===== config.mk =====
export PLATFORM = asap7
export DESIGN_NAME = wave_sequencer_flat
export DESIGN_NICKNAME = d
export VERILOG_FILES = /design/src/rtl/wave_sequencer_if.sv /design/src/rtl/wave_sequencer.sv /design/src/flat_wrapper.sv
export SDC_FILE = /design/constraint.sdc
export NUM_CORES = 1
export LEC_CHECK = 0
export ABC_AREA = 1
export BUFFER_PORTS_ARGS = -buffer_cell BUFx2_ASAP7_75t_R
export CAP_MARGIN = 25
export CORE_MARGIN = 1.2
export CORE_UTILIZATION = 35
export CORNER = BC
export DETAILED_ROUTE_END_ITERATION = 10
export PLACE_DENSITY = 0.6
export SYNTH_ARGS = -nofsm -noshare
export SYNTH_HDL_FRONTEND = slang
export SYNTH_SLANG_ARGS = --single-unit

===== constraint.sdc =====
# times in ps, capacitances in fF
create_clock -name clk -period 709 [get_ports clk]
set_clock_uncertainty 20 [all_clocks]
set_input_delay 35.45 -clock clk [delete_from_list [all_inputs] [get_ports clk]]
set_output_delay 35.45 -clock clk [all_outputs]
set_load 5 [all_outputs]

===== src/rtl/wave_sequencer_if.sv =====
// Control, memory and output signals of the waveform address sequencer.
// The sequencer takes the slave side; the memory/front-end driver takes the master side.
interface wave_sequencer_if #(
  parameter int ADDR_W   = 4,
  parameter int SAMPLE_W = 12,
  parameter int DIV_W    = 16
);
  logic                start;
  logic                stop;
  logic                one_shot;
  logic [DIV_W-1:0]    divider;
  logic [ADDR_W-1:0]   step;
  logic [ADDR_W-1:0]   address;
  logic [SAMPLE_W-1:0] mem_sample;
  logic [SAMPLE_W-1:0] sample_out;
  logic                sample_valid;
  logic                busy;
  logic                wrap;
  logic                done;

  modport master (
    output start, stop, one_shot, divider, step, mem_sample,
    input  address, sample_out, sample_valid, busy, wrap, done
  );

  modport slave (
    input  start, stop, one_shot, divider, step, mem_sample,
    output address, sample_out, sample_valid, busy, wrap, done
  );
endinterface


===== src/rtl/wave_sequencer.sv =====
// Waveform memory address sequencer: programmable rate/stride playback with
// read-latency tracking so every issued address yields one sample_valid strobe.
module wave_sequencer #(
  parameter int ADDR_W   = 4,
  parameter int SAMPLE_W = 12,
  parameter int DIV_W    = 16,
  parameter int MEM_LAT  = 1
) (
  input logic              clk,
  input logic              rst,
  wave_sequencer_if.slave  bus
);
  localparam int STAGES = MEM_LAT;

  typedef enum logic [1:0] {IDLE, RUN, DRAIN} state_t;

  state_t              state, state_n;
  logic [ADDR_W-1:0]   addr_q, addr_n, step_q;
  logic [DIV_W-1:0]    div_q, cnt, cnt_n;
  logic                os_q;
  logic [STAGES:0]     vld_pipe;
  logic [SAMPLE_W-1:0] sample_q;
  logic                valid_q, wrap_q, done_q;
  logic                issue, load, wrap_n, done_n;
  logic [ADDR_W:0]     nxt;

  // One extra bit catches the carry that marks the end of a pass.
  assign nxt = {1'b0, addr_q} + {1'b0, step_q};

  always_comb begin
    state_n = state;
    addr_n  = addr_q;
    cnt_n   = cnt;
    issue   = 1'b0;
    load    = 1'b0;
    wrap_n  = 1'b0;
    done_n  = 1'b0;
    case (state)
      IDLE: if (bus.start && !bus.stop) begin
        load    = 1'b1;
        addr_n  = '0;
        cnt_n   = '0;
        issue   = 1'b1;
        state_n = RUN;
      end
      RUN: begin
        if (bus.stop) begin
          state_n = DRAIN;
        end else if (cnt != div_q) begin
          cnt_n = cnt + DIV_W'(1);
        end else begin
          cnt_n = '0;
          if (!nxt[ADDR_W]) begin
            addr_n = nxt[ADDR_W-1:0];
            issue  = 1'b1;
          end else if (!os_q) begin
            addr_n = nxt[ADDR_W-1:0];
            issue  = 1'b1;
            wrap_n = 1'b1;
          end else begin
            state_n = DRAIN;
          end
        end
      end
      // Hold off done until every issued read has produced its strobe.
      DRAIN: if (vld_pipe == '0) begin
        state_n = IDLE;
        done_n  = 1'b1;
      end
      default: state_n = IDLE;
    endcase
  end

  always_ff @(posedge clk or negedge rst) begin
    if (!rst) begin
      state    <= IDLE;
      addr_q   <= '0;
      cnt      <= '0;
      div_q    <= '0;
      step_q   <= '0;
      os_q     <= 1'b0;
      vld_pipe <= '0;
      sample_q <= '0;
      valid_q  <= 1'b0;
      wrap_q   <= 1'b0;
      done_q   <= 1'b0;
    end else begin
      state    <= state_n;
      addr_q   <= addr_n;
      cnt      <= cnt_n;
      wrap_q   <= wrap_n;
      done_q   <= done_n;
      vld_pipe <= {vld_pipe[STAGES-1:0], issue};
      valid_q  <= vld_pipe[STAGES];
      if (vld_pipe[STAGES]) sample_q <= bus.mem_sample;
      if (load) begin
        div_q  <= bus.divider;
        step_q <= (bus.step == '0) ? ADDR_W'(1) : bus.step;
        os_q   <= bus.one_shot;
      end
    end
  end

  assign bus.address      = addr_q;
  assign bus.sample_out   = sample_q;
  assign bus.sample_valid = valid_q;
  assign bus.busy         = (state != IDLE);
  assign bus.wrap         = wrap_q;
  assign bus.done         = done_q;
endmodule


===== src/flat_wrapper.sv =====
// flat-port wrapper written by rule: the top's interface ports become plain ports
module wave_sequencer_flat 
#(
  parameter int ADDR_W   = 4,
  parameter int SAMPLE_W = 12,
  parameter int DIV_W    = 16,
  parameter int MEM_LAT  = 1
)
  (clk, rst, bus_start, bus_stop, bus_one_shot, bus_divider, bus_step, bus_mem_sample, bus_address, bus_sample_out, bus_sample_valid, bus_busy, bus_wrap, bus_done);
  wave_sequencer_if #(.ADDR_W(ADDR_W), .SAMPLE_W(SAMPLE_W), .DIV_W(DIV_W)) bus_i ();
  input logic clk;
  input logic rst;
  input wire logic [$bits(bus_i.start)-1:0] bus_start;
  input wire logic [$bits(bus_i.stop)-1:0] bus_stop;
  input wire logic [$bits(bus_i.one_shot)-1:0] bus_one_shot;
  input wire logic [$bits(bus_i.divider)-1:0] bus_divider;
  input wire logic [$bits(bus_i.step)-1:0] bus_step;
  input wire logic [$bits(bus_i.mem_sample)-1:0] bus_mem_sample;
  output wire logic [$bits(bus_i.address)-1:0] bus_address;
  output wire logic [$bits(bus_i.sample_out)-1:0] bus_sample_out;
  output wire logic [$bits(bus_i.sample_valid)-1:0] bus_sample_valid;
  output wire logic [$bits(bus_i.busy)-1:0] bus_busy;
  output wire logic [$bits(bus_i.wrap)-1:0] bus_wrap;
  output wire logic [$bits(bus_i.done)-1:0] bus_done;
  assign bus_i.start = bus_start;
  assign bus_i.stop = bus_stop;
  assign bus_i.one_shot = bus_one_shot;
  assign bus_i.divider = bus_divider;
  assign bus_i.step = bus_step;
  assign bus_i.mem_sample = bus_mem_sample;
  assign bus_address = bus_i.address;
  assign bus_sample_out = bus_i.sample_out;
  assign bus_sample_valid = bus_i.sample_valid;
  assign bus_busy = bus_i.busy;
  assign bus_wrap = bus_i.wrap;
  assign bus_done = bus_i.done;
  wave_sequencer #(.ADDR_W(ADDR_W), .SAMPLE_W(SAMPLE_W), .DIV_W(DIV_W), .MEM_LAT(MEM_LAT)) u_core (.clk(clk), .rst(rst), .bus(bus_i));
endmodule

==> metrics.txt, run 1 <==
# TYPE chip_impl_metric gauge
chip_impl_info{name="status",value="finished clean"} 1
chip_impl_metric{name="post-route-drc-count",unit=""} 0
chip_impl_metric{name="via_count_of_the_first_global_routing_pass",unit=""} 3353
chip_impl_metric{name="post_cts.repair.setup_buffers",unit=""} 0
chip_impl_metric{name="synthesis.area",unit="um^2"} 50.23
chip_impl_metric{name="wl_per_cell",unit="um"} 1.460
chip_impl_metric{name="power_per_cell_area",unit="mW/mm^2"} 10460
chip_impl_metric{name="synth-seq-cells",unit=""} 60
chip_impl_metric{name="die_area",unit="um^2"} 206.8
chip_impl_metric{name="finalNetCount",unit=""} 576
chip_impl_info{name="timing.critical_path.max_delay_family",value="buffers and inverters"} 1
chip_impl_metric{name="share_of_final_layout_standard_cells_stronger_than_drive_strength_1",unit=""} 0.3561
chip_impl_metric{name="finalWorstPathRequiredPeriod",unit="ps"} 281.5
chip_impl_metric{name="place.detailed.instances",unit=""} 546
chip_impl_metric{name="placement_rows",unit=""} 43
chip_impl_info{name="crit_chain",value="AND2x4, NAND2x2, INVx1, BUFx3, NOR2x1, AO21x1"} 1
chip_impl_metric{name="htree_levels",unit=""} 3
chip_impl_metric{name="synth_top_area_share",unit=""} 0.4528
chip_impl_metric{name="ant_nets",unit=""} 0
chip_impl_metric{name="finalSetupViolations",unit=""} 0
chip_impl_metric{name="syn_avg_cell_area",unit="um^2"} 0.1431
chip_impl_metric{name="die_y",unit="um"} 14.38
chip_impl_metric{name="max_freq",unit="MHz"} 3553
chip_impl_info{name="netlist.top_cell.by_area",value="DFFASRHQNx1_ASAP7_75t_R"} 1
chip_impl_metric{name="clkLatencyLatePin",unit="ps"} 46
chip_impl_info{name="mostFrequentLayoutCells",value="BUFx2_ASAP7_75t_R (123), NOR2x1_ASAP7_75t_R (72), DFFASRHQNx1_ASAP7_75t_R (60), TIEHIx1_ASAP7_75t_R (60), INVx1_ASAP7_75t_R (43)"} 1
chip_impl_metric{name="worst_ep_required_time",unit="ps"} 721
chip_impl_metric{name="timing.critical_path.fanout_max",unit=""} 22
chip_impl_metric{name="irDropWorstVdd",unit="mV"} 2.649
chip_impl_info{name="clockRootBuffer",value="BUFx4_ASAP7_75t_R"} 1
chip_impl_metric{name="maxSlewHeadroom",unit=""} 0.3697
chip_impl_metric{name="drt_first_pass_iters",unit=""} 3
chip_impl_metric{name="cts_sinks",unit=""} 60
chip_impl_metric{name="synth_async_sr_flop_share",unit=""} 1.000
chip_impl_metric{name="finalNonFillerCells",unit=""} 628
chip_impl_metric{name="synth_seq_area_share",unit=""} 0.4528
chip_impl_info{name="grt_setup_unrepaired",value="false"} 1
chip_impl_metric{name="ys_warn_count",unit=""} 1
chip_impl_metric{name="cap_viol_max_count",unit=""} 0
chip_impl_metric{name="floorplan.io_pins",unit=""} 57
chip_impl_metric{name="finalSetupTns",unit="ps"} 0
chip_impl_metric{name="final_period_util",unit=""} 0.3970
chip_impl_metric{name="fillCellCount",unit=""} 749
chip_impl_metric{name="dp_hpwl",unit="um"} 669.1
chip_impl_metric{name="io_buffer_count",unit=""} 56
chip_impl_info{name="cts_tree",value="done"} 1
chip_impl_metric{name="routed_wirelength",unit="um"} 917
chip_impl_info{name="ys_dominant_reg_cell",value="DFFASRHQNx1_ASAP7_75t_R"} 1
chip_impl_metric{name="drt_iter0_markers",unit=""} 33
chip_impl_metric{name="pin_count_of_the_biggest_net_entering_global_routing",unit=""} 61
chip_impl_metric{name="gp_congestion",unit=""} 0.5213
chip_impl_metric{name="synth_cell_type_count",unit=""} 30
chip_impl_metric{name="cts_max_path_buffers",unit=""} 2
chip_impl_metric{name="area_growth_syn_to_layout",unit="%"} 30.83
chip_impl_info{name="layout_commonest_cell",value="BUFx2_ASAP7_75t_R"} 1
chip_impl_metric{name="clk_pin_slew",unit="ps"} 16
chip_impl_metric{name="worstPathBufferInverterCount",unit=""} 2
chip_impl_metric{name="num_vias",unit=""} 3440
chip_impl_metric{name="slew_viol_final",unit=""} 0
chip_impl_metric{name="multi_input_area",unit="um^2"} 24.83
chip_impl_metric{name="core_area",unit="um^2"} 138.6
chip_impl_info{name="crit_path_top_delay_cell",value="INVx1_ASAP7_75t_R"} 1
chip_impl_metric{name="chipWidth",unit="um"} 14.38
chip_impl_metric{name="grt_first_pass_wirelength",unit="um"} 1546
chip_impl_metric{name="report.final.hold_viol_count",unit=""} 0
chip_impl_info{name="cp-start-kind",value="flip-flop"} 1
chip_impl_metric{name="initial_core_utilization",unit=""} 0.3625
chip_impl_metric{name="via_per_inst",unit=""} 5.478
chip_impl_metric{name="p_leak",unit="nW"} 31.82
chip_impl_metric{name="grt_usage",unit=""} 0.05697
chip_impl_metric{name="grt.overflow.total",unit=""} 0
chip_impl_metric{name="cp_data_arrival_time",unit="ps"} 294
chip_impl_metric{name="worstMarginPinSlew",unit="ps"} 201.7
chip_impl_metric{name="seqCellArea",unit="um^2"} 22.74
chip_impl_metric{name="postSynthCellCount",unit=""} 351
chip_impl_info{name="synth.area.top_cells",value="DFFASRHQNx1_ASAP7_75t_R (45%), NOR2x1_ASAP7_75t_R (13%), AO21x1_ASAP7_75t_R (7.1%)"} 1
chip_impl_metric{name="max_incr_delay_on_cp",unit="ps"} 60
chip_impl_info{name="criticalPathCategory",value="flip-flop to flip-flop"} 1
chip_impl_metric{name="antenna_cells",unit=""} 0
chip_impl_info{name="worst_hold_path_type",value="input port to flip-flop"} 1
chip_impl_info{name="worstSetupEndpointType",value="flip-flop"} 1
chip_impl_metric{name="cts_made_buffers",unit=""} 9
## path summary, 6_finish.rpt
check / slack, ps / end / from / cells after the start
setup / recovery: 428 / u_core.div_q[4]$_DFFE_PN0P_ / u_core.state[0]$_DFFE_PN0P_ / 6
min in group asynchronous: 11 / u_core.bus.done$_DFF_PN0_ / rst / 1
hold / removal: 5 / u_core.bus.sample_out[5]$_DFFE_PN0P_ / bus_mem_sample[5] / 4
setup reg to reg: 428 / u_core.div_q[4]$_DFFE_PN0P_ / u_core.state[0]$_DFFE_PN0P_ / 6
max in group asynchronous: 622 / u_core.bus.sample_out[6]$_DFFE_PN0P_ / rst / 1
hold reg to reg: 18 / u_core.vld_pipe[1]$_DFF_PN0_ / u_core.vld_pipe[0]$_DFF_PN0_ / 1
## cells by family after synthesis
logic type	share of synthesized area
simple gates	0.2642
flops	0.4528
compound gates	0.1158
buf+inv	0.05196
xor+xnor	0.1062
fa+ha+maj	0.008128
other cells	0.0008708
## worst register-to-register path: cells and delay by family, from the launching register on
family | cells | stage delay [ps]
AO/OA/AOI/OAI | 1 | 13
buffers and inverters | 2 | 110
flip-flops | 1 | 60
AND/OR/NAND/NOR | 3 | 65
## area by class of cell
type	count	share of cell area
clock inverter	2	0.002441
clock buffer	14	0.02751
multi-input combinational	237	0.3779
tap	86	0.03816
sequential	60	0.3461
tie	60	0.03994
inverter	46	0.03128
timing repair buffer	123	0.1367
## routing by layer
layer	global-route usage	vias to the layer above	wire, um	share of wire
M5	0.02165	0	33	0.036
M4	0.01849	34	64	0.070
M1	-	1393	-	-
M2	0.1276	1877	377	0.41
M3	0.1115	136	441	0.48
M6	0	0	0	0
M7	0	-	0	0
## Yosys cell counts, types with 3 or more instances
library cell and count:
AND2x2_ASAP7_75t_R 5, AND3x1_ASAP7_75t_R 14, AND4x1_ASAP7_75t_R 3, AO21x1_ASAP7_75t_R 41, AOI21x1_ASAP7_75t_R 5, BUFx2_ASAP7_75t_R 6
DFFASRHQNx1_ASAP7_75t_R 60, INVx1_ASAP7_75t_R 43, INVx2_ASAP7_75t_R 3, NAND2x1_ASAP7_75t_R 34, NAND2x2_ASAP7_75t_R 4, NAND3x1_ASAP7_75t_R 4
NOR2x1_ASAP7_75t_R 72, OA21x2_ASAP7_75t_R 4, OAI21x1_ASAP7_75t_R 4, OR2x2_ASAP7_75t_R 3, XNOR2x2_ASAP7_75t_R 17, XOR2x2_ASAP7_75t_R 13
## sequential cells by signal, indices dropped and copies added (netlist names)
name / cells
u_core.bus.address: 4
u_core.state: 2
u_core.bus.done: 1
u_core.cnt: 16
u_core.div_q: 16
u_core.os_q: 1
u_core.bus.wrap: 1
u_core.bus.sample_valid: 1
u_core.vld_pipe: 2
u_core.step_q: 4
u_core.bus.sample_out: 12
## report_power, final
part | switching, mW | total (mW) | internal, mW
registers | 0.0558 | 0.233 | 0.178
clock network | 0.0480 | 0.113 | 0.0650
logic | 0.169 | 0.341 | 0.172
total | 0.273 | 0.687 | 0.414
## timing repair
item,in CTS,in global routing
gates resized for setup,0,0
endpoints found under the hold margin,34,0
hold buffers,66,0
## through the flow
stage            util  power, mW  hold slack [ps]  instance area, um^2  worst slack (ps)
5_1_grt        0.4743     0.7145            2.256                65.71             415.7
4_1_cts        0.4743     0.6922            2.553                65.71             428.8
6_report       0.4743     0.6871            4.573                65.71             427.5
3_5_place_dp   0.4253     0.5713            17.62                58.93             432.2
3_3_place_gp   0.4253     0.5679            17.52                58.93             436.6
2_1_floorplan       -     0.5183           -1.454                52.81             474.5
(Power assumes the default switching activity.)
==> run 2: changes to the inputs <==
--- a/config.mk
+++ b/config.mk
@@ -12,7 +12,7 @@
 export CORE_UTILIZATION = 35
 export CORNER = BC
 export DETAILED_ROUTE_END_ITERATION = 10
-export PLACE_DENSITY = 0.6
+export PLACE_DENSITY = 0.62
 export SYNTH_ARGS = -nofsm -noshare
 export SYNTH_HDL_FRONTEND = slang
 export SYNTH_SLANG_ARGS = --single-unit
==> constraint.sdc (replaced) <==
# times in ps, capacitances in fF
create_clock -name clk -period 240 [get_ports clk]
set_clock_uncertainty 20 [all_clocks]
set_input_delay 12 -clock clk [delete_from_list [all_inputs] [get_ports clk]]
set_output_delay 12 -clock clk [all_outputs]
set_load 5 [all_outputs]
==> run 2 against run 1 <==
  * The run now ends with negative hold slack unresolved
  * Combinational power rose to 3.8 times the previous value
  * Routed wire length up 12%
  * Sequential share of layout area down 4.0 points
  * Design area up 13%
  * Count of clock-buffer cells in the layout down 5
  * Critical path type unchanged
  * Critical endpoint is now u_core.cnt[3]$_DFFE_PN0P_
  * Largest power group unchanged
==> metrics.txt, run 2 (synthesis gave the netlist of run 1 again) <==
# TYPE chip_impl_metric gauge
chip_impl_info{name="mostFrequentLayoutCells",value="BUFx2_ASAP7_75t_R (197), NOR2x1_ASAP7_75t_R (72), DFFASRHQNx1_ASAP7_75t_R (60), TIEHIx1_ASAP7_75t_R (60), INVx1_ASAP7_75t_R (42)"} 1
chip_impl_metric{name="drt-m2-wl",unit="um"} 411
chip_impl_info{name="criticalPathCategory",value="flip-flop to flip-flop"} 1
chip_impl_metric{name="area_growth_syn_to_layout",unit="%"} 47.78
chip_impl_info{name="worst_hold_path_type",value="input port to asynchronous set/reset pin"} 1
chip_impl_metric{name="io_buffer_count",unit=""} 56
chip_impl_metric{name="power_per_cell_area",unit="mW/mm^2"} 29900
chip_impl_metric{name="post-route-drc-count",unit=""} 0
chip_impl_metric{name="finalHoldWorstSlack",unit="ps"} -2.969
chip_impl_info{name="cp-start-kind",value="flip-flop"} 1
chip_impl_metric{name="m3_length",unit="um"} 508
chip_impl_info{name="cts_tree",value="done"} 1
chip_impl_metric{name="share_of_final_layout_standard_cells_stronger_than_drive_strength_1",unit=""} 0.4695
chip_impl_metric{name="die_area",unit="um^2"} 206.8
chip_impl_metric{name="gp_congestion",unit=""} 0.5280
chip_impl_metric{name="cts_sinks",unit=""} 60
chip_impl_metric{name="core_area",unit="um^2"} 138.6
chip_impl_metric{name="power.combinational.fraction",unit=""} 0.586
chip_impl_metric{name="finalSetupTns",unit="ps"} 0
chip_impl_info{name="most_used_layer_global_route",value="M2"} 1
chip_impl_metric{name="antenna_cells",unit=""} 0
chip_impl_info{name="worst_reg2reg_endpoint",value="u_core.cnt[3]$_DFFE_PN0P_"} 1
chip_impl_metric{name="reg2regPathDepth",unit=""} 8
chip_impl_metric{name="worstMarginPinSlew",unit="ps"} 97.05
chip_impl_metric{name="chipWidth",unit="um"} 14.38
chip_impl_metric{name="slew_viol_final",unit=""} 0
chip_impl_metric{name="via_count_of_the_first_global_routing_pass",unit=""} 3833
chip_impl_metric{name="grt.m4_usage",unit=""} 0.02396
chip_impl_metric{name="ant_nets",unit=""} 0
chip_impl_info{name="clockRootBuffer",value="BUFx4_ASAP7_75t_R"} 1
chip_impl_metric{name="portion_of_total_power_attributed_to_the_clock_network",unit=""} 0.123
chip_impl_metric{name="worst_ep_required_time",unit="ps"} 253
chip_impl_metric{name="maxSlewHeadroom",unit=""} 0.6967
chip_impl_metric{name="p_leak",unit="nW"} 38.69
chip_impl_metric{name="grt.overflow.total",unit=""} 0
chip_impl_metric{name="irDropWorstVdd",unit="mV"} 9.625
chip_impl_metric{name="power_switching",unit="mW"} 0.8901
chip_impl_metric{name="drt_first_pass_iters",unit=""} 4
chip_impl_metric{name="dp_hpwl",unit="um"} 718.5
chip_impl_metric{name="setup_slack",unit="ps"} 9.900
chip_impl_metric{name="placement_rows",unit=""} 43
chip_impl_info{name="grt_setup_unrepaired",value="false"} 1
chip_impl_info{name="startpoint_of_the_worst_register_to_register_path",value="u_core.cnt[13]$_DFFE_PN0P_"} 1
chip_impl_metric{name="max_freq",unit="MHz"} 4346
chip_impl_metric{name="cts_max_path_buffers",unit=""} 2
chip_impl_metric{name="initial_core_utilization",unit=""} 0.3625
chip_impl_metric{name="grt_usage",unit=""} 0.06198
chip_impl_metric{name="internal_power",unit="mW"} 1.329
chip_impl_metric{name="via_per_inst",unit=""} 5.348
chip_impl_metric{name="power.total",unit="mW"} 2.219
chip_impl_metric{name="use_m3",unit=""} 0.1290
chip_impl_info{name="violations",value="negative hold slack"} 1
chip_impl_metric{name="share_seq_of_total_power",unit=""} 0.292
chip_impl_metric{name="die_y",unit="um"} 14.38
chip_impl_info{name="layout_commonest_cell",value="BUFx2_ASAP7_75t_R"} 1
chip_impl_metric{name="timing.critical_path.fanout_max",unit=""} 10
chip_impl_metric{name="finalNetCount",unit=""} 690
chip_impl_metric{name="cap_viol_max_count",unit=""} 0
chip_impl_metric{name="cts_made_buffers",unit=""} 9
chip_impl_metric{name="p_sw_frac",unit=""} 0.4010
chip_impl_metric{name="num_vias",unit=""} 3968
chip_impl_metric{name="reg2reg_setup_slack",unit="ps"} 10
chip_impl_metric{name="htree_levels",unit=""} 3
chip_impl_metric{name="fillCellCount",unit=""} 721
chip_impl_metric{name="routed_wirelength",unit="um"} 1026
chip_impl_metric{name="cp_data_arrival_time",unit="ps"} 243
chip_impl_metric{name="clkLatencyLatePin",unit="ps"} 47
chip_impl_metric{name="finalSetupViolations",unit=""} 0
chip_impl_metric{name="report.final.hold_viol_count",unit=""} 2
chip_impl_metric{name="finalWorstPathRequiredPeriod",unit="ps"} 230.1
chip_impl_info{name="status",value="finished, violations left"} 1
chip_impl_metric{name="pin_count_of_the_biggest_net_entering_global_routing",unit=""} 35
chip_impl_metric{name="wl_per_cell",unit="um"} 1.383
chip_impl_metric{name="setup_slack_placement",unit="ps"} 10.54
chip_impl_metric{name="final_period_util",unit=""} 0.9588
chip_impl_metric{name="drt_iter0_markers",unit=""} 40
chip_impl_metric{name="clk_pin_slew",unit="ps"} 17
chip_impl_metric{name="grt_first_pass_wirelength",unit="um"} 1689
chip_impl_metric{name="m4_length",unit="um"} 75
chip_impl_info{name="worstSetupEndpointType",value="flip-flop"} 1
chip_impl_metric{name="grt_use_m2",unit=""} 0.1321
chip_impl_metric{name="floorplan.io_pins",unit=""} 57
[run 2: cell types whose count changed in the layout (fill, tap and decap cells not counted)]
cell / previous run / this run
BUFx12_ASAP7_75t_R: 2 / 0
BUFx2_ASAP7_75t_R: 123 / 197
BUFx3_ASAP7_75t_R: 1 / 39
BUFx6f_ASAP7_75t_R: 0 / 1
BUFx8_ASAP7_75t_R: 2 / 0
INVx1_ASAP7_75t_R: 43 / 42
INVx2_ASAP7_75t_R: 3 / 4
INVx3_ASAP7_75t_R: 1 / 3
INVx5_ASAP7_75t_R: 0 / 3
[run 2: final cells by class]
class / instances / area, um^2 / share of cell area
multi-input cells: 237 / 24.83 / 0.3345
flip-flops and latches: 60 / 22.74 / 0.3064
repair buffers: 237 / 17.92 / 0.2414
tie cells: 60 / 2.624 / 0.03536
well taps: 86 / 2.508 / 0.03379
inverters: 46 / 2.070 / 0.02789
clock buffers: 9 / 0.9185 / 0.01237
clock inverters: 7 / 0.6124 / 0.008250
[run 2: worst max path at each step]
stage	from	to	slack, ps	cells after the start
floorplan	u_core.step_q[0]$_DFFE_PN0P_	u_core.bus.address[1]$_DFFE_PN0P_	5	11
global placement	u_core.bus.address[0]$_DFFE_PN0P_	u_core.bus.address[0]$_DFFE_PN0P_	12	11
detailed placement	u_core.bus.address[0]$_DFFE_PN0P_	u_core.bus.address[1]$_DFFE_PN0P_	11	11
CTS	u_core.state[0]$_DFFE_PN0P_	u_core.div_q[4]$_DFFE_PN0P_	6	8
global route	u_core.state[0]$_DFFE_PN0P_	u_core.div_q[4]$_DFFE_PN0P_	1	8
finish	u_core.cnt[13]$_DFFE_PN0P_	u_core.cnt[3]$_DFFE_PN0P_	10	8
[run 2: power by group through the flow]
stage | clock network (mW) | registers [mW] | logic [mW]
after floorplan | 0 | 0.678 | 0.853
after global placement | 0 | 0.657 | 1.13
after detailed placement | 0 | 0.660 | 1.14
after CTS | 0.275 | 0.651 | 1.28
after global routing | 0.288 | 0.657 | 1.36
final | 0.272 | 0.647 | 1.30
[run 2: what timing repair did]
| action | CTS | global route |
|---|---|---|
| hold buffers | 121 | 20 |
| endpoints found under the setup margin | 0 | 19 |
| endpoints found under the hold margin | 80 | 20 |
| resized for setup | 0 | 1 |
| setup buffers | 0 | 2 |
[run 2: routing by layer]
metal | vias up | share of wire
M1 | 1623 | -
M2 | 2150 | 0.40
M3 | 163 | 0.50
M4 | 32 | 0.073
M5 | 0 | 0.029
M6 | 0 | 0
M7 | - | 0
[run 2: critical path: stages, from the launching register on]
cell and delay [ps]:
DFFASRHQNx1_ASAP7_75t_R 53, XOR2x2_ASAP7_75t_R 31, NOR2x1_ASAP7_75t_R 9, NAND2x1_ASAP7_75t_R 10, NOR2x1_ASAP7_75t_R 13, NAND2x1_ASAP7_75t_R 17
NAND2x1_ASAP7_75t_R 16, NAND2x2_ASAP7_75t_R 22, AND3x1_ASAP7_75t_R 23
[run 2: stage by stage]
stage | util | hold slack [ps] | cells | instance area (um^2)
6_report | 0.5357 | -2.969 | 742 | 74.23
5_1_grt | 0.5357 | -0.3710 | 742 | 74.23
4_1_cts | 0.5238 | -9.841 | 720 | 72.58
3_5_place_dp | 0.4491 | 6.229 | 583 | 62.23
3_3_place_gp | 0.4491 | 6.019 | 583 | 62.23
2_1_floorplan | - | -24.90 | 410 | 52.81
==> run 3: changes to the inputs <==
--- a/config.mk
+++ b/config.mk
@@ -12,7 +12,6 @@
 export CORE_UTILIZATION = 35
 export CORNER = BC
 export DETAILED_ROUTE_END_ITERATION = 10
-export PLACE_DENSITY = 0.62
 export SYNTH_ARGS = -nofsm -noshare
 export SYNTH_HDL_FRONTEND = slang
 export SYNTH_SLANG_ARGS = --single-unit
==> run 3 against run 2 <==
  * The run now ends clean
  * Fmax fell by 0.19%
  * Routed wire length rose by 1.5%
  * Die area did not move
  * Critical path type unchanged
  * Largest power group unchanged
  * Highest routed layer unchanged
==> metrics.txt, run 3 (synthesis gave the netlist of run 1 again) <==
# TYPE chip_impl_metric gauge
chip_impl_info{name="status",value="finished clean"} 1
chip_impl_metric{name="num_vias",unit=""} 3983
chip_impl_metric{name="cts_sinks",unit=""} 60
chip_impl_metric{name="worst_ep_required_time",unit="ps"} 253
chip_impl_metric{name="final_design_area_no_fill",unit="um^2"} 74.69
chip_impl_metric{name="die_y",unit="um"} 14.38
chip_impl_info{name="worstSetupEndpointType",value="flip-flop"} 1
chip_impl_metric{name="core_area",unit="um^2"} 138.6
chip_impl_metric{name="maxSlewHeadroom",unit=""} 0.7407
chip_impl_info{name="criticalPathCategory",value="flip-flop to flip-flop"} 1
chip_impl_info{name="crit_path_top_delay_cell",value="DFFASRHQNx1_ASAP7_75t_R"} 1
chip_impl_metric{name="htree_levels",unit=""} 3
chip_impl_metric{name="cts_made_buffers",unit=""} 9
chip_impl_info{name="mostFrequentLayoutCells",value="BUFx2_ASAP7_75t_R (198), NOR2x1_ASAP7_75t_R (72), DFFASRHQNx1_ASAP7_75t_R (60), TIEHIx1_ASAP7_75t_R (60), INVx1_ASAP7_75t_R (43)"} 1
chip_impl_metric{name="max_freq",unit="MHz"} 4338
chip_impl_metric{name="grt.overflow.total",unit=""} 0
chip_impl_metric{name="via_per_inst",unit=""} 5.361
chip_impl_metric{name="dpl-instance-area",unit="um^2"} 62.23
chip_impl_metric{name="reg2regPathDepth",unit=""} 11
chip_impl_metric{name="floorplan.io_pins",unit=""} 57
chip_impl_metric{name="finalSetupTns",unit="ps"} 0
chip_impl_info{name="grt_setup_unrepaired",value="false"} 1
chip_impl_metric{name="cap_viol_max_count",unit=""} 0
chip_impl_info{name="clockRootBuffer",value="BUFx4_ASAP7_75t_R"} 1
chip_impl_metric{name="clkLatencyLatePin",unit="ps"} 47
chip_impl_metric{name="finalNonFillerCells",unit=""} 743
chip_impl_metric{name="m3_length",unit="um"} 509
chip_impl_metric{name="chipWidth",unit="um"} 14.38
chip_impl_metric{name="die_area",unit="um^2"} 206.8
chip_impl_metric{name="finalNetCount",unit=""} 691
chip_impl_metric{name="m4_length",unit="um"} 67
chip_impl_metric{name="p_leak",unit="nW"} 39.15
chip_impl_metric{name="routed_wirelength",unit="um"} 1041
chip_impl_metric{name="placement_rows",unit=""} 43
chip_impl_metric{name="drt_first_pass_iters",unit=""} 4
chip_impl_metric{name="antenna_cells",unit=""} 0
chip_impl_metric{name="report.final.hold_viol_count",unit=""} 0
chip_impl_info{name="cts_tree",value="done"} 1
chip_impl_metric{name="ant_nets",unit=""} 0
chip_impl_metric{name="timing.critical_path.fanout_max",unit=""} 4
chip_impl_metric{name="final_period_util",unit=""} 0.9606
chip_impl_metric{name="io_buffer_count",unit=""} 56
chip_impl_metric{name="drt_iter0_markers",unit=""} 61
chip_impl_metric{name="worstMarginPinSlew",unit="ps"} 82.96
chip_impl_metric{name="grt_usage",unit=""} 0.06146
chip_impl_metric{name="place.detailed.instances",unit=""} 583
chip_impl_metric{name="pin_count_of_the_biggest_net_entering_global_routing",unit=""} 38
chip_impl_metric{name="cp_data_arrival_time",unit="ps"} 243
chip_impl_info{name="worst_hold_path_type",value="input port to asynchronous set/reset pin"} 1
chip_impl_metric{name="fillCellCount",unit=""} 710
chip_impl_metric{name="finalSetupViolations",unit=""} 0
chip_impl_info{name="layout_commonest_cell",value="BUFx2_ASAP7_75t_R"} 1
chip_impl_metric{name="max_incr_delay_on_cp",unit="ps"} 46
chip_impl_metric{name="power_per_cell_area",unit="mW/mm^2"} 30520
chip_impl_metric{name="dp_hpwl",unit="um"} 709.4
chip_impl_metric{name="post-route-drc-count",unit=""} 0
chip_impl_metric{name="wl_per_cell",unit="um"} 1.401
chip_impl_metric{name="finalWorstPathRequiredPeriod",unit="ps"} 230.5
chip_impl_metric{name="grt_first_pass_wirelength",unit="um"} 1668
chip_impl_info{name="cp-start-kind",value="flip-flop"} 1
chip_impl_metric{name="via_count_of_the_first_global_routing_pass",unit=""} 3775
chip_impl_metric{name="slew_viol_final",unit=""} 0
chip_impl_metric{name="cts_max_path_buffers",unit=""} 2
chip_impl_metric{name="drt-m2-wl",unit="um"} 426
chip_impl_metric{name="area_growth_syn_to_layout",unit="%"} 48.71
chip_impl_metric{name="clk_pin_slew",unit="ps"} 16
chip_impl_metric{name="gp_congestion",unit=""} 0.5362
chip_impl_info{name="crit_chain",value="NOR2x1, INVx1, OA21x2, OA22x2, FAx1, INVx1, NOR2x1, INVx1, NAND3x1, AOI21x1, NOR2x1"} 1
chip_impl_metric{name="share_of_final_layout_standard_cells_stronger_than_drive_strength_1",unit=""} 0.4688
chip_impl_metric{name="irDropWorstVdd",unit="mV"} 9.001
chip_impl_metric{name="initial_core_utilization",unit=""} 0.3625
[run 3: cell count changes in the layout (fill, tap and decap cells not counted), sizes merged]
cell,delta
BUF,+4
INV,-3
[run 3: metrics by stage]
| step | setup WS, ps | power [mW] | utilization | hold WS, ps |
|---|---|---|---|---|
| after global routing | 1.222 | 2.362 | 0.5391 | 0.2071 |
| after detailed placement | 9.666 | 1.795 | 0.4491 | 5.419 |
| after global placement | 11.64 | 1.790 | 0.4491 | 5.745 |
| after floorplan | 5.464 | 1.531 | - | -24.90 |
| final | 9.457 | 2.280 | 0.5391 | 1.436 |
| after CTS | 4.227 | 2.271 | 0.5268 | -9.260 |
[run 3: repair_timing]
item,4_1_cts,5_1_grt
hold buffers,121,21
endpoints found under the hold margin,101,21
setup buffers,0,2
resized for setup,0,0
setup endpoints to repair,0,16
[run 3: power breakdown]
| part | switching [mW] | internal, mW |
|---|---|---|
| combinational | 0.602 | 0.698 |
| clock | 0.150 | 0.182 |
| sequential | 0.124 | 0.524 |
| total | 0.876 | 1.40 |
[run 3: routing by layer]
metal,track usage,vias to the layer above,share of wire
M7,0,-,0
M6,0,0,0
M5,0.02204,0,0.036
M4,0.01943,39,0.064
M3,0.1206,162,0.49
M2,0.1392,2158,0.41
M1,-,1624,-
[run 3: worst max-delay path, delay by kind of cell (launching register included)]
kind	cells	cell delay (ps)
and+or+nand+nor	4	55
DFF	1	46
AOI/OAI and AO/OA	3	44
buffers and inverters	3	32
adders and majority gates	1	19
[run 3: final cells by class]
type / count / area, um^2 / area share
multi-input cells: 237 / 24.83 / 0.3324
flip-flops and latches: 60 / 22.74 / 0.3045
repair buffers: 238 / 17.99 / 0.2409
tie cells: 60 / 2.624 / 0.03514
well taps: 86 / 2.508 / 0.03357
inverters: 46 / 2.056 / 0.02752
clock buffers: 12 / 1.618 / 0.02167
clock inverters: 4 / 0.3208 / 0.004294
[run 3: path summary, 6_finish.rpt]
kind	from	end	slack (ps)
worst max-delay path	u_core.step_q[0]$_DFFE_PN0P_	u_core.bus.address[3]$_DFFE_PN0P_	9
worst min-delay path	rst	u_core.bus.done$_DFF_PN0_	1
worst max register to register	u_core.step_q[0]$_DFFE_PN0P_	u_core.bus.address[3]$_DFFE_PN0P_	9
worst min register to register	u_core.vld_pipe[0]$_DFF_PN0_	u_core.vld_pipe[1]$_DFF_PN0_	18
max in group asynchronous	rst	u_core.vld_pipe[1]$_DFF_PN0_	155
min in group clk	bus_mem_sample[9]	u_core.bus.sample_out[9]$_DFFE_PN0P_	3
